**config.mk**
```make
export PLATFORM = ihp-sg13g2
export DESIGN_NAME = fifo_rr_arbiter
export DESIGN_NICKNAME = d
export VERILOG_FILES = /design/src/rtl/fifo_rr_arbiter_pkg.sv /design/src/rtl/fifo_rr_arbiter_rr_pick.sv /design/src/rtl/fifo_rr_arbiter.sv
export SDC_FILE = /design/constraint.sdc
export NUM_CORES = 1
export LEC_CHECK = 0
export BUFFER_PORTS_ARGS = -buffer_cell sg13g2_buf_2
export CORE_AREA = 22 22 85 88
export CTS_CLUSTER_SIZE = 5
export DETAILED_ROUTE_END_ITERATION = 10
export DIE_AREA = 0 0 107 110
export HOLD_SLACK_MARGIN = 0.02
export PLACE_DENSITY = 0.67
export SKIP_LAST_GASP = 1
export SLEW_MARGIN = 10
export SYNTH_ARGS = -nofsm -noshare
export SYNTH_HDL_FRONTEND = slang
export SYNTH_SLANG_ARGS = --single-unit
```
**constraint.sdc**
```tcl
create_clock -name clk -period 0.9 [get_ports clk]
set_clock_uncertainty 0.1 [all_clocks]
set_input_delay 0.18 -clock clk [delete_from_list [all_inputs] [get_ports clk]]
set_output_delay 0.18 -clock clk [all_outputs]
set_load 0.02 [all_outputs]
```
**src/rtl/fifo_rr_arbiter_pkg.sv**
```systemverilog
// Shared definitions for the upstream-FIFO round-robin drain scheduler and its FIFOs.
package fifo_rr_arbiter_pkg;

   localparam int DEF_N_PORTS   = 4;
   localparam int DEF_DATA_SIZE = 10;

   typedef enum logic [1:0] {
      IDLE  = 2'd0,
      RUN   = 2'd1,
      DRAIN = 2'd2
   } arb_state_t;

   // Bits needed to index n items; never less than one so a bus always exists.
   function automatic int idx_width(input int n);
      int w;
      w = 1;
      while ((1 << w) < n) w++;
      return w;
   endfunction

endpackage

```
**src/rtl/fifo_rr_arbiter_rr_pick.sv**
```systemverilog
// Masked priority encoder: first eligible port strictly after ptr, wrapping at N_PORTS-1.
module rr_pick
   import fifo_rr_arbiter_pkg::*;
#(
   parameter int N_PORTS = DEF_N_PORTS,
   parameter int W       = idx_width(DEF_N_PORTS)
) (
   input  logic [N_PORTS-1:0] eligible,
   input  logic [W-1:0]       ptr,
   output logic               valid,
   output logic [N_PORTS-1:0] onehot,
   output logic [W-1:0]       index
);

   always_comb begin
      int         cand;
      logic [W-1:0] cand_idx;
      valid    = 1'b0;
      onehot   = '0;
      index    = '0;
      cand     = 0;
      cand_idx = '0;
      for (int k = 1; k <= N_PORTS; k++) begin
         cand = int'(ptr) + k;
         if (cand >= N_PORTS) cand = cand - N_PORTS;
         cand_idx = W'(cand);
         if (!valid && eligible[cand_idx]) begin
            valid = 1'b1;
            index = cand_idx;
         end
      end
      if (valid) onehot[index] = 1'b1;
   end

endmodule

```
**src/rtl/fifo_rr_arbiter.sv**
```systemverilog
// Drains N_PORTS upstream FIFOs round-robin into one downstream FIFO, honouring pause.
// Optional feature: define ARB_BURST_EN to let a port keep the grant for up to BURST_MAX words.
module fifo_rr_arbiter
   import fifo_rr_arbiter_pkg::*;
#(
   parameter int N_PORTS   = DEF_N_PORTS,
   parameter int DATA_SIZE = DEF_DATA_SIZE,
   parameter int BURST_MAX = 4
) (
   input  logic                           clk,
   input  logic                           reset,
   input  logic [N_PORTS-1:0]             empty_in,
   input  logic [N_PORTS*DATA_SIZE-1:0]   data_in,
   input  logic                           pause_in,
   output logic [N_PORTS-1:0]             pop,
   output logic                           push,
   output logic [DATA_SIZE-1:0]           data_out,
   output logic [idx_width(N_PORTS)-1:0]  grant_id,
   output logic                           busy
);

   localparam int W  = idx_width(N_PORTS);
   localparam int BW = idx_width(BURST_MAX + 1);

`ifdef ARB_BURST_EN
   localparam bit BURST_EN = 1'b1;
`else
   localparam bit BURST_EN = 1'b0;
`endif

   arb_state_t           state;
   logic [W-1:0]         last_ptr;
   logic [BW-1:0]        burst_cnt;
   logic [N_PORTS-1:0]   eligible;
   logic                 can_pop;
   logic                 hold;
   logic                 pop_any;
   logic                 pick_valid;
   logic [N_PORTS-1:0]   pick_onehot;
   logic [W-1:0]         pick_index;
   logic [W-1:0]         pop_index;
   logic [DATA_SIZE-1:0] words [N_PORTS];

   assign eligible = ~empty_in;

   rr_pick #(
      .N_PORTS (N_PORTS),
      .W       (W)
   ) u_pick (
      .eligible (eligible),
      .ptr      (last_ptr),
      .valid    (pick_valid),
      .onehot   (pick_onehot),
      .index    (pick_index)
   );

   assign can_pop = !pause_in && pick_valid;

   // burst_cnt is nonzero only right after a pop, so grant_id names the port being held.
   assign hold = BURST_EN && (burst_cnt != '0) && eligible[grant_id]
                 && (burst_cnt < BW'(BURST_MAX));

   always_comb begin
      pop       = '0;
      pop_index = pick_index;
      if (can_pop) begin
         if (hold) begin
            pop[grant_id] = 1'b1;
            pop_index     = grant_id;
         end else begin
            pop = pick_onehot;
         end
      end
   end

   assign pop_any = |pop;

   always_ff @(posedge clk) begin
      if (!reset) begin
         state     <= IDLE;
         busy      <= 1'b0;
         push      <= 1'b0;
         grant_id  <= '0;
         last_ptr  <= W'(N_PORTS - 1);
         burst_cnt <= '0;
      end else begin
         push <= pop_any;
         if (pop_any) begin
            grant_id  <= pop_index;
            last_ptr  <= pop_index;
            burst_cnt <= hold ? burst_cnt + 1'b1 : BW'(1);
         end else begin
            burst_cnt <= '0;
         end
         if (pop_any) begin
            state <= RUN;
            busy  <= 1'b1;
         end else if (state == RUN) begin
            state <= DRAIN;
            busy  <= 1'b1;
         end else begin
            state <= IDLE;
            busy  <= 1'b0;
         end
      end
   end

   for (genvar i = 0; i < N_PORTS; i++) begin : g_words
      assign words[i] = data_in[i*DATA_SIZE +: DATA_SIZE];
   end

   assign data_out = push ? words[grant_id] : '0;

endmodule

```
==> reports/metrics.csv, run 1 <==
stage,metric,value,unit
finish,insertedDiodeCount,0,
clocking,clk_transition_reported_paths,0.04,ns
worst_setup_path,crit_path_end_kind,output port,
clocking,htreeDepth,1,
clocking,cts.root.buffer_cell,sg13g2_buf_2,
place,finalWeightedCongestion,0.574,
global_routing,grt_overflow,0,
yosys,yosys.cell_types.count,24,
yosys,yosysTopAreaCellShare,0.305,
worst_setup_path,path_max_fanout,7,
outcome,outcome,finished with violations,
timing,setup_slack,-0.316,ns
die,well_tap_count,0,
route,viasPerCell,5.05,
clocking,max_root_sink_buffers,2,
yosys,ys_warnings,1,
finish,synthesis_to_layout_area_growth,87.9,%
worst_setup_path,crit_path_cell_trace,nand2b_1 > buf_1 > a21oi_2 > or3_1 > nor2_2 > buf_2,
yosys,ys_seq_area_frac,0.275,
clocking,tritoncts,built,
route,detail_route.first_pass.iterations,4,
die,floorplan.core_area,4040,sq um
place,placedInstanceArea,2120,sq um
clocking,clock_network_latency_to_the_later_pin_of_the_worst_skew_pair,0.15,ns
die,floorplan.die_area,11800,sq um
finish,num-fill-cells,217,
worst_setup_path,count_of_buffering_cells_on_the_critical_path_with_inverters_included,2,
clocking,clock_sink_count,7,
outcome,violations,setup timing,
yosys,synth-compound-area-share,0.0988,
timing,final-max-slew-violation-count,0,
yosys,yosys-mux-area-fraction,0.305,
route,detail_route.wirelength,4.44,mm
global_routing,first_pass_grt_wire_length,6.24,mm
worst_setup_path,critical_path_arrival,0.94,ns
yosys,largest_family_of_logic_cells_by_synthesized_area,multiplexers,
pwr,power_per_cell_area,436,nW/um^2
flow_run,timing.max_cap.violations,0,
route,drt_initial_violations,23,
yosys,yosys_register_bits,7,
place,dp.final_hpwl,3.80,mm
route,routed_wire_length_per_instance,26.6,um
yosys,yosys-top-cells-count,"sg13g2_and2_1, sg13g2_mux4_1, sg13g2_nor2_1, sg13g2_dfrbpq_1, sg13g2_o21ai_1",
global_routing,largest_net_degree_at_the_start_of_global_routing,9,
yosys,synth.most_common_cell,sg13g2_and2_1,
route,dr_wl_metal4,103,um
route,metal3RoutedLength,2.34,mm
timing,rsz0062_at_grt,true,
worst_setup_path,timing_worst_setup_path_type,register to output port,
finish,finish.net_count,215,
die,num_io_pins,65,
route,drt.antenna.violating_nets,0,
die,floorplan.die.width,107,um
yosys,postSynth.topFlopCell,sg13g2_dfrbpq_1,
yosys,syn-cell-area,1250,sq um
worst_setup_path,depth_of_the_critical_timing_path_with_buffers_and_inverters_included,6,
worst_hold_path,min_delay_path_depth,2,
timing,tightestPinTransition,0.170,ns
pwr,total_design_power,1.02,mW
worst_setup_path,slowest_delay,0.22,ns
timing,timing.max_slew.rel_slack,0.932,
finish,post_route_cells_drive_above_1_share,0.581,
worst_setup_path,timing.critical_path.required,0.62,ns
yosys,synthesis.area_per_instance,17.3,sq um
route,vias,843,
worst_setup_path,crit_slowest_cell,sg13g2_dfrbpq_2,
route,drcViolationCount,0,
worst_setup_path,worst-r2r-cell-count,5,
global_routing,number_of_antenna_violations_at_the_first_check_in_global_routing,0,
die,initial_utilization,0.309,
place,dp_worst_setup_slack,-0.226,ns
route,wire_length_on_metal2,2.00,mm
timing,finalWorstPathRequiredPeriod,1.22,ns
timing,finalHoldViolCount,0,
die,die_y,110,um
pwr,maximum_vdd_ir_drop,5.30,mV
place,numPortBuffers,64,
global_routing,gr-usage-all-layers,0.0507,
worst_setup_path,startpoint_type_of_the_worst_setup_path,register,
global_routing,first_global_vias,872,
clocking,numCtsBuffers,3,
worst_setup_path,critical-path-top-delay-family,simple AND/OR/NAND/NOR gates,
timing,finalSetupViolCount,18,
yosys,synth_xor_area_frac,0,
finish,design_area,2350,sq um
timing,layout_worst_path_cycle_share,1.35,
timing,clock.fmax,822,MHz
pwr,leakagePower,131,nW
die,fp-row-count,17,
worst_hold_path,path_type_of_the_worst_min_delay_path,primary input to register,
timing,fanout_violations,0,
yosys,synthSimpleGateAreaFrac,0.270,
yosys,post_synth_main_area_contributors,"sg13g2_mux4_1, sg13g2_dfrbpq_1, sg13g2_and2_1",
yosys,synth_top_area_cell,sg13g2_mux4_1,
yosys,synthesis.instances,72,
[logic make-up after synthesis]
logic type	Yosys count
mux	10
flops	7
other cells	1
simple gates	36
buf+inv	6
compound gates	12
[layout make-up]
cell class                 count  area [sq um]  area share
timing repair buffer          88          1010       0.428
multi-input combinational     58           894       0.381
sequential                     7           347       0.148
tie                            7          50.8      0.0217
clock buffer                   3          27.2      0.0116
inverter                       3          16.3     0.00696
clock inverter                 1          5.44     0.00232
[timing repair]
item / CTS / global route
setup buffers: 4 / 3
resized for setup: 16 / 2
hold buffers: 0 / 0
pin swaps: 12 / 7
endpoints found under the setup margin: 19 / 19
[report_power, final]
group	internal, mW	total [mW]	switching, mW
Combinational	0.269	0.432	0.163
Sequential	0.439	0.453	0.0144
Clock	0.0690	0.138	0.0692
[final timing paths]
| path | from | endpoint | slack [ns] |
|---|---|---|---|
| max reg2reg | last_ptr[1] | grant_id[1] | -0.10 |
| min reg2reg | state[1] | state[1] | 0.22 |
| min | reset | last_ptr[0] | 0.1 |
| max | last_ptr[1] | pop[2] | -0.32 |
[per-layer routing]
| layer | up-vias | share of wire | global-route usage |
|---|---|---|---|
| Metal5 | - | 0 | 0 |
| Metal4 | 0 | 0.023 | 0 |
| Metal3 | 15 | 0.53 | 0.0860 |
| Metal2 | 368 | 0.45 | 0.120 |
| Metal1 | 460 | - | - |
[worst register-to-register path: cells and delay by family (launching register included)]
kind / cells / stage delay, ns
compound gates: 2 / 0.18
buf+inv: 1 / 0.11
flops: 1 / 0.23
simple gates: 2 / 0.25
[cells in the final DEF (no fill, tap or decap), types with 2 or more instances in the layout]
master	count
sg13g2_buf_4	2
sg13g2_nor3_2	2
sg13g2_inv_1	4
sg13g2_nand2_1	3
sg13g2_buf_1	16
sg13g2_nand3b_1	2
sg13g2_dfrbpq_1	5
sg13g2_a21oi_1	2
sg13g2_buf_2	59
sg13g2_nor2_1	4
sg13g2_or3_1	2
sg13g2_o21ai_1	6
sg13g2_nand2b_1	2
sg13g2_tiehi	7
sg13g2_nor2_2	5
sg13g2_mux4_1	10
sg13g2_and2_2	9
sg13g2_and2_1	3
sg13g2_buf_8	13
sg13g2_a21oi_2	2
sg13g2_dfrbpq_2	2
[stage by stage]
stage / instances / TNS, ns / utilization / hold WS [ns]
5_1_grt: 167 / -5.03 / 0.581 / 0.0895
6_report: 167 / -3.93 / 0.581 / 0.0953
4_1_cts: 168 / -4.00 / 0.582 / 0.0979
2_1_floorplan: 78 / -0.629 / - / 0.145
3_3_place_gp: 162 / -2.03 / 0.525 / 0.213
3_5_place_dp: 162 / -2.32 / 0.525 / 0.213
[registers in the layout, indices dropped and copies added (netlist names)]
name      cells
grant_id      2
last_ptr      2
busy          1
push          1
state         1
(Power assumes the default switching activity.)
==> run 2: changes to the inputs <==
==> constraint.sdc (replaced) <==
create_clock -name clk -period 1 [get_ports clk]
set_clock_uncertainty 0.1 [all_clocks]
set_input_delay 0.2 -clock clk [delete_from_list [all_inputs] [get_ports clk]]
set_output_delay 0.2 -clock clk [all_outputs]
set_load 0.02 [all_outputs]
==> reports/metrics.csv, run 2 (same netlist as run 1, synthesis figures left out) <==
stage,metric,value,unit,change
outcome,outcome,finished with violations,,
outcome,violations,setup timing,,
timing,hold_ws,0.104,ns,+0.00854 ns
worst_setup_path,worst-r2r-cell-count,5,,unchanged
worst_setup_path,reg2reg_to,grant_id[1],,
global_routing,first_global_vias,796,,-8.7%
global_routing,grt_overflow,0,,unchanged
clocking,cts.root.buffer_cell,sg13g2_buf_2,,
die,well_tap_count,0,,unchanged
pwr,combinationalPowerShare,0.398,,-0.024
pwr,share_clk_of_total_power,0.138,,+0.003
route,vias,788,,-6.5%
clocking,clk_transition_reported_paths,0.05,ns,about the same
worst_setup_path,startpoint_type_of_the_worst_setup_path,register,,
global_routing,number_of_antenna_violations_at_the_first_check_in_global_routing,0,,unchanged
place,dp_worst_setup_slack,-0.147,ns,+0.0787 ns
die,floorplan.die_area,11800,sq um,unchanged
timing,finalWorstPathRequiredPeriod,1.25,ns,
worst_hold_path,worstHoldEndpoint,last_ptr[0],,
global_routing,first_pass_grt_wire_length,6.03,mm,-3.2%
route,routed_wire_length_per_instance,27.6,um,+3.9%
timing,final-max-slew-violation-count,0,,unchanged
flow_run,timing.max_cap.violations,0,,unchanged
clocking,clock_sink_count,7,,unchanged
route,detail_route.first_pass.iterations,4,,unchanged
finish,biggestRegsByFlops,"grant_id: 2 flops, last_ptr: 2 flops",,
die,die_y,110,um,unchanged
finish,insertedDiodeCount,0,,unchanged
timing,fanout_violations,0,,unchanged
finish,synthesis_to_layout_area_growth,74.3,%,
pwr,p_switching,214,uW,-13%
timing,timing.max_slew.rel_slack,0.930,,-0.00192
route,drt_initial_violations,51,,+120%
clocking,clock_network_latency_to_the_later_pin_of_the_worst_skew_pair,0.15,ns,about the same
clocking,max_root_sink_buffers,2,,unchanged
timing,tightestPinTransition,0.175,ns,+0.00482 ns
finish,finish.net_count,208,,-3.3%
die,num_io_pins,65,,unchanged
route,drcViolationCount,0,,unchanged
clocking,numCtsBuffers,3,,unchanged
finish,layout.cells.most_common,sg13g2_buf_2,,
timing,clock.fmax,801,MHz,
pwr,power_per_cell_area,410,nW/um^2,-6.0%
global_routing,gr-usage-all-layers,0.0490,,-0.00171
die,initial_utilization,0.309,,unchanged
worst_hold_path,worstHoldStart,reset,,
worst_setup_path,critical_path_arrival,0.95,ns,about the same
worst_setup_path,crit_path_end_kind,output port,,
pwr,p_int,677,uW,-13%
global_routing,largest_net_degree_at_the_start_of_global_routing,9,,unchanged
timing,rsz0062_at_grt,true,,
worst_setup_path,reg2reg_slack,0.01,ns,+0.11 ns
place,dp.final_hpwl,3.83,mm,+0.79%
die,fp-row-count,17,,unchanged
place,finalWeightedCongestion,0.580,,+1.0%
pwr,leakagePower,135,nW,+3.7%
worst_setup_path,timing_worst_setup_path_type,register to output port,,
pwr,total_design_power,892,uW,-13%
timing,finalHoldViolCount,0,,unchanged
pwr,p_sw_frac,0.241,,-0.000427
route,detail_route.wirelength,4.42,mm,-0.43%
die,floorplan.core_area,4040,sq um,unchanged
pwr,power.share.sequential,0.463,,+0.020
die,floorplan.die.width,107,um,unchanged
place,numPortBuffers,64,,unchanged
finish,layout.cells.most_common_list,"sg13g2_buf_2, sg13g2_and2_1, sg13g2_buf_1",,
route,viasPerCell,4.93,,-2.4%
timing,layout_worst_path_cycle_share,1.25,,
clocking,htreeDepth,1,,unchanged
worst_setup_path,path_max_fanout,7,,unchanged
worst_hold_path,path_type_of_the_worst_min_delay_path,primary input to register,,
worst_setup_path,timing.critical_path.required,0.70,ns,+0.08 ns
timing,setup_slack,-0.249,ns,+0.0672 ns
clocking,postCtsHoldBufs,0,,unchanged
timing,finalSetupViolCount,14,,-4
finish,post_route_cells_drive_above_1_share,0.531,,-0.0496
pwr,maximum_vdd_ir_drop,2.78,mV,-47%
worst_hold_path,min_delay_path_depth,2,,unchanged
route,drt.antenna.violating_nets,0,,unchanged
clocking,tritoncts,built,,
worst_setup_path,rr_startpoint,last_ptr[1],,
[run 2: area by class of cell]
| class | count | area (sq um) |
|---|---|---|
| fillers | 234 | 1870 |
| repair buffers | 81 | 867 |
| multi-input cells | 58 | 858 |
| flip-flops and latches | 7 | 350 |
| tie cells | 7 | 50.8 |
| clock buffers | 3 | 27.2 |
| inverters | 3 | 16.3 |
| clock inverters | 1 | 5.44 |
[run 2: critical path: stages, from the launching register on]
cell	delay, ns
sg13g2_dfrbpq_2	0.23
sg13g2_nand2b_1	0.09
sg13g2_a21o_1	0.13
sg13g2_or3_1	0.16
sg13g2_nor2_1	0.07
sg13g2_buf_2	0.11
[run 2: worst max-delay path by stage]
stage,start,end,cells after the start,slack [ns]
final,last_ptr[1],pop[3],5,-0.25
after global routing,last_ptr[1],pop[2],6,-0.31
after CTS,last_ptr[1],pop[3],5,-0.22
after detailed placement,empty_in[3],pop[1],7,-0.15
after global placement,empty_in[3],pop[2],7,-0.11
after floorplan,last_ptr[1],pop[2],4,-0.04
[run 2: what timing repair did]
action                     in CTS  in global routing
setup endpoints to repair      17                 19
pin swaps                       3                  3
setup buffers                   2                  1
resized for setup              13                  4
[run 2: metrics by stage]
step                      std cells  setup TNS [ns]  cell area (sq um)   util
after floorplan                  78         -0.0772               1300      -
after global placement          155          -0.479               1990  0.492
after detailed placement        155          -0.715               1990  0.492
after CTS                       160           -2.74               2160  0.533
after global routing            160           -3.56               2180  0.538
final                           160           -2.76               2180  0.538
[run 2: metal layers]
layer	wire, um	vias up	global-route usage
Metal1	-	448	-
Metal2	2030	324	0.118
Metal3	2320	16	0.0818
Metal4	68	0	0
Metal5	0	-	0
[run 2: power groups by stage]
stage                     Sequential, mW  Combinational [mW]  Clock [mW]
after floorplan                    0.413               0.175           0
after global placement             0.411               0.306           0
after detailed placement           0.412               0.312           0
after CTS                          0.412               0.347       0.127
after global routing               0.415               0.376       0.138
final                              0.413               0.355       0.123
==> run 3: changes to the inputs <==
--- a/config.mk
+++ b/config.mk
@@ -12,6 +12,7 @@
 export DIE_AREA = 0 0 107 110
 export HOLD_SLACK_MARGIN = 0.02
 export PLACE_DENSITY = 0.67
+export RECOVER_POWER = 100
 export SKIP_LAST_GASP = 1
 export SLEW_MARGIN = 10
 export SYNTH_ARGS = -nofsm -noshare
==> reports/metrics.csv, run 3 (same netlist as run 1, synthesis figures left out) <==
stage,metric,value,unit,change
outcome,outcome,finished with violations,,
outcome,violations,setup timing,,
worst_setup_path,crit_path_end_kind,output port,,
route,wire_length_on_metal2,2.06,mm,+1.3%
worst_setup_path,crit_path_cell_trace,nand2b_1 > a21o_1 > or3_1 > nor2_1 > buf_2,,
worst_setup_path,slowest_delay,0.23,ns,about the same
clocking,clock_sink_count,7,,unchanged
pwr,power_per_cell_area,410,nW/um^2,about the same
timing,final-max-slew-violation-count,0,,unchanged
timing,tightestPinTransition,0.178,ns,+0.00314 ns
clocking,htreeDepth,1,,unchanged
worst_setup_path,timing_worst_setup_path_type,register to output port,,
worst_hold_path,path_type_of_the_worst_min_delay_path,primary input to register,,
worst_setup_path,critical-path-top-delay-family,simple AND/OR/NAND/NOR gates,,
timing,setup_slack,-0.249,ns,+0.0000370 ns
clocking,clk_transition_reported_paths,0.05,ns,about the same
route,detail_route.wirelength,4.43,mm,+0.16%
pwr,leakagePower,136,nW,about the same
global_routing,largest_net_degree_at_the_start_of_global_routing,9,,unchanged
global_routing,number_of_antenna_violations_at_the_first_check_in_global_routing,0,,unchanged
finish,num-fill-cells,235,,+0.43%
route,dr_wl_metal4,65,um,-4.4%
route,metal3RoutedLength,2.31,mm,-0.65%
die,num_io_pins,65,,unchanged
clocking,cts.root.buffer_cell,sg13g2_buf_2,,
timing,clock.fmax,801,MHz,about the same
finish,layout.cells.most_common,sg13g2_buf_2,,
route,routed_wire_length_per_instance,27.7,um,+0.16%
worst_setup_path,reg2reg_slack,0.01,ns,about the same
finish,area.sequential,348,sq um,-0.52%
worst_setup_path,path_max_fanout,7,,unchanged
route,detail_route.first_pass.iterations,4,,unchanged
pwr,total_design_power,890,uW,-0.23%
route,viasPerCell,4.91,,-0.38%
timing,finalWorstPathRequiredPeriod,1.25,ns,-0.0000370 ns
worst_setup_path,critical_path_arrival,0.95,ns,about the same
timing,timing.max_slew.rel_slack,0.929,,-0.00125
timing,finalSetupViolCount,14,,unchanged
worst_setup_path,crit_slowest_cell,sg13g2_dfrbpq_2,,
die,initial_utilization,0.309,,unchanged
place,dp.final_hpwl,3.83,mm,unchanged
flow_run,timing.max_cap.violations,0,,unchanged
die,floorplan.core_area,4040,sq um,unchanged
die,floorplan.die_area,11800,sq um,unchanged
route,drcViolationCount,0,,unchanged
timing,fanout_violations,0,,unchanged
clocking,tritoncts,built,,
pwr,maximum_vdd_ir_drop,2.78,mV,about the same
finish,post_route_cells_drive_above_1_share,0.506,,-0.0250
timing,layout_worst_path_cycle_share,1.25,,about the same
global_routing,first_global_vias,796,,unchanged
die,well_tap_count,0,,unchanged
route,route.top_layer_used,Metal4,,
finish,biggestRegsByFlops,"grant_id: 2 flops, last_ptr: 2 flops",,
finish,insertedDiodeCount,0,,unchanged
finish,multi_input_area,856,sq um,-0.21%
clocking,numCtsBuffers,3,,unchanged
die,die_y,110,um,unchanged
die,floorplan.die.width,107,um,unchanged
worst_setup_path,timing.critical_path.required,0.70,ns,about the same
clocking,max_root_sink_buffers,2,,unchanged
route,vias,785,,-0.38%
finish,final_core_util,0.537,,-0.00180
worst_setup_path,count_of_buffering_cells_on_the_critical_path_with_inverters_included,1,,unchanged
global_routing,gr-usage-all-layers,0.0490,,unchanged
finish,synthesis_to_layout_area_growth,73.7,%,
finish,finish.net_count,208,,unchanged
finish,layout.cells.most_common_list,"sg13g2_buf_2, sg13g2_buf_1, sg13g2_and2_1",,
finish,design_area,2170,sq um,-0.33%
global_routing,grt_overflow,0,,unchanged
worst_setup_path,startpoint_type_of_the_worst_setup_path,register,,
route,drt_initial_violations,52,,+2.0%
route,drt.antenna.violating_nets,0,,unchanged
place,numPortBuffers,64,,unchanged
timing,finalHoldViolCount,0,,unchanged
timing,rsz0062_at_grt,true,,
place,finalWeightedCongestion,0.580,,unchanged
die,fp-row-count,17,,unchanged
global_routing,first_pass_grt_wire_length,6.03,mm,unchanged
clocking,clock_network_latency_to_the_later_pin_of_the_worst_skew_pair,0.15,ns,about the same
place,placedInstanceArea,1990,sq um,unchanged
[run 3: repair_timing]
item / in CTS / in global routing
setup buffers: 2 / 1
gates resized for setup: 13 / 4
hold buffers: 0 / 0
pin swaps: 3 / 3
setup endpoints to repair: 17 / 19
[run 3: worst reg2reg max path: stages, from the launching register on]
cell	delay (ns)
sg13g2_dfrbpq_2	0.23
sg13g2_nand2b_1	0.09
sg13g2_a21o_1	0.13
sg13g2_or3_1	0.16
sg13g2_buf_1	0.10
sg13g2_a21oi_2	0.05
[run 3: cell type report]
| class | count | share of cell area |
|---|---|---|
| tie | 7 | 0.0234 |
| multi-input combinational | 58 | 0.395 |
| inverter | 3 | 0.00753 |
| timing repair buffer | 81 | 0.398 |
| clock inverter | 1 | 0.00251 |
| sequential | 7 | 0.161 |
| clock buffer | 3 | 0.0126 |
[run 3: power by group]
group	switching, mW	total [mW]	internal (mW)
logic	0.137	0.354	0.217
clock network	0.0613	0.123	0.0621
registers	0.0162	0.412	0.396
[run 3: path summary, 6_finish.rpt]
kind | from | to | cells after the start
worst min-delay path | reset | last_ptr[0] | 2
worst max register to register | last_ptr[1] | grant_id[1] | 5
worst min register to register | state[1] | state[1] | 2
worst max-delay path | last_ptr[1] | pop[3] | 5
[run 3: per-layer routing]
metal | up-vias | GRT usage
Metal5 | - | 0
Metal4 | 0 | 0
Metal3 | 14 | 0.0818
Metal2 | 324 | 0.118
Metal1 | 447 | -
[run 3: metrics by stage]
stage	hold slack (ns)	setup WS (ns)	setup TNS, ns	std cells
2_1_floorplan	0.165	-0.0386	-0.0772	78
3_3_place_gp	0.208	-0.105	-0.479	155
3_5_place_dp	0.238	-0.147	-0.715	155
4_1_cts	0.0990	-0.223	-2.74	160
5_1_grt	0.0980	-0.313	-3.58	160
6_report	0.104	-0.249	-2.77	160
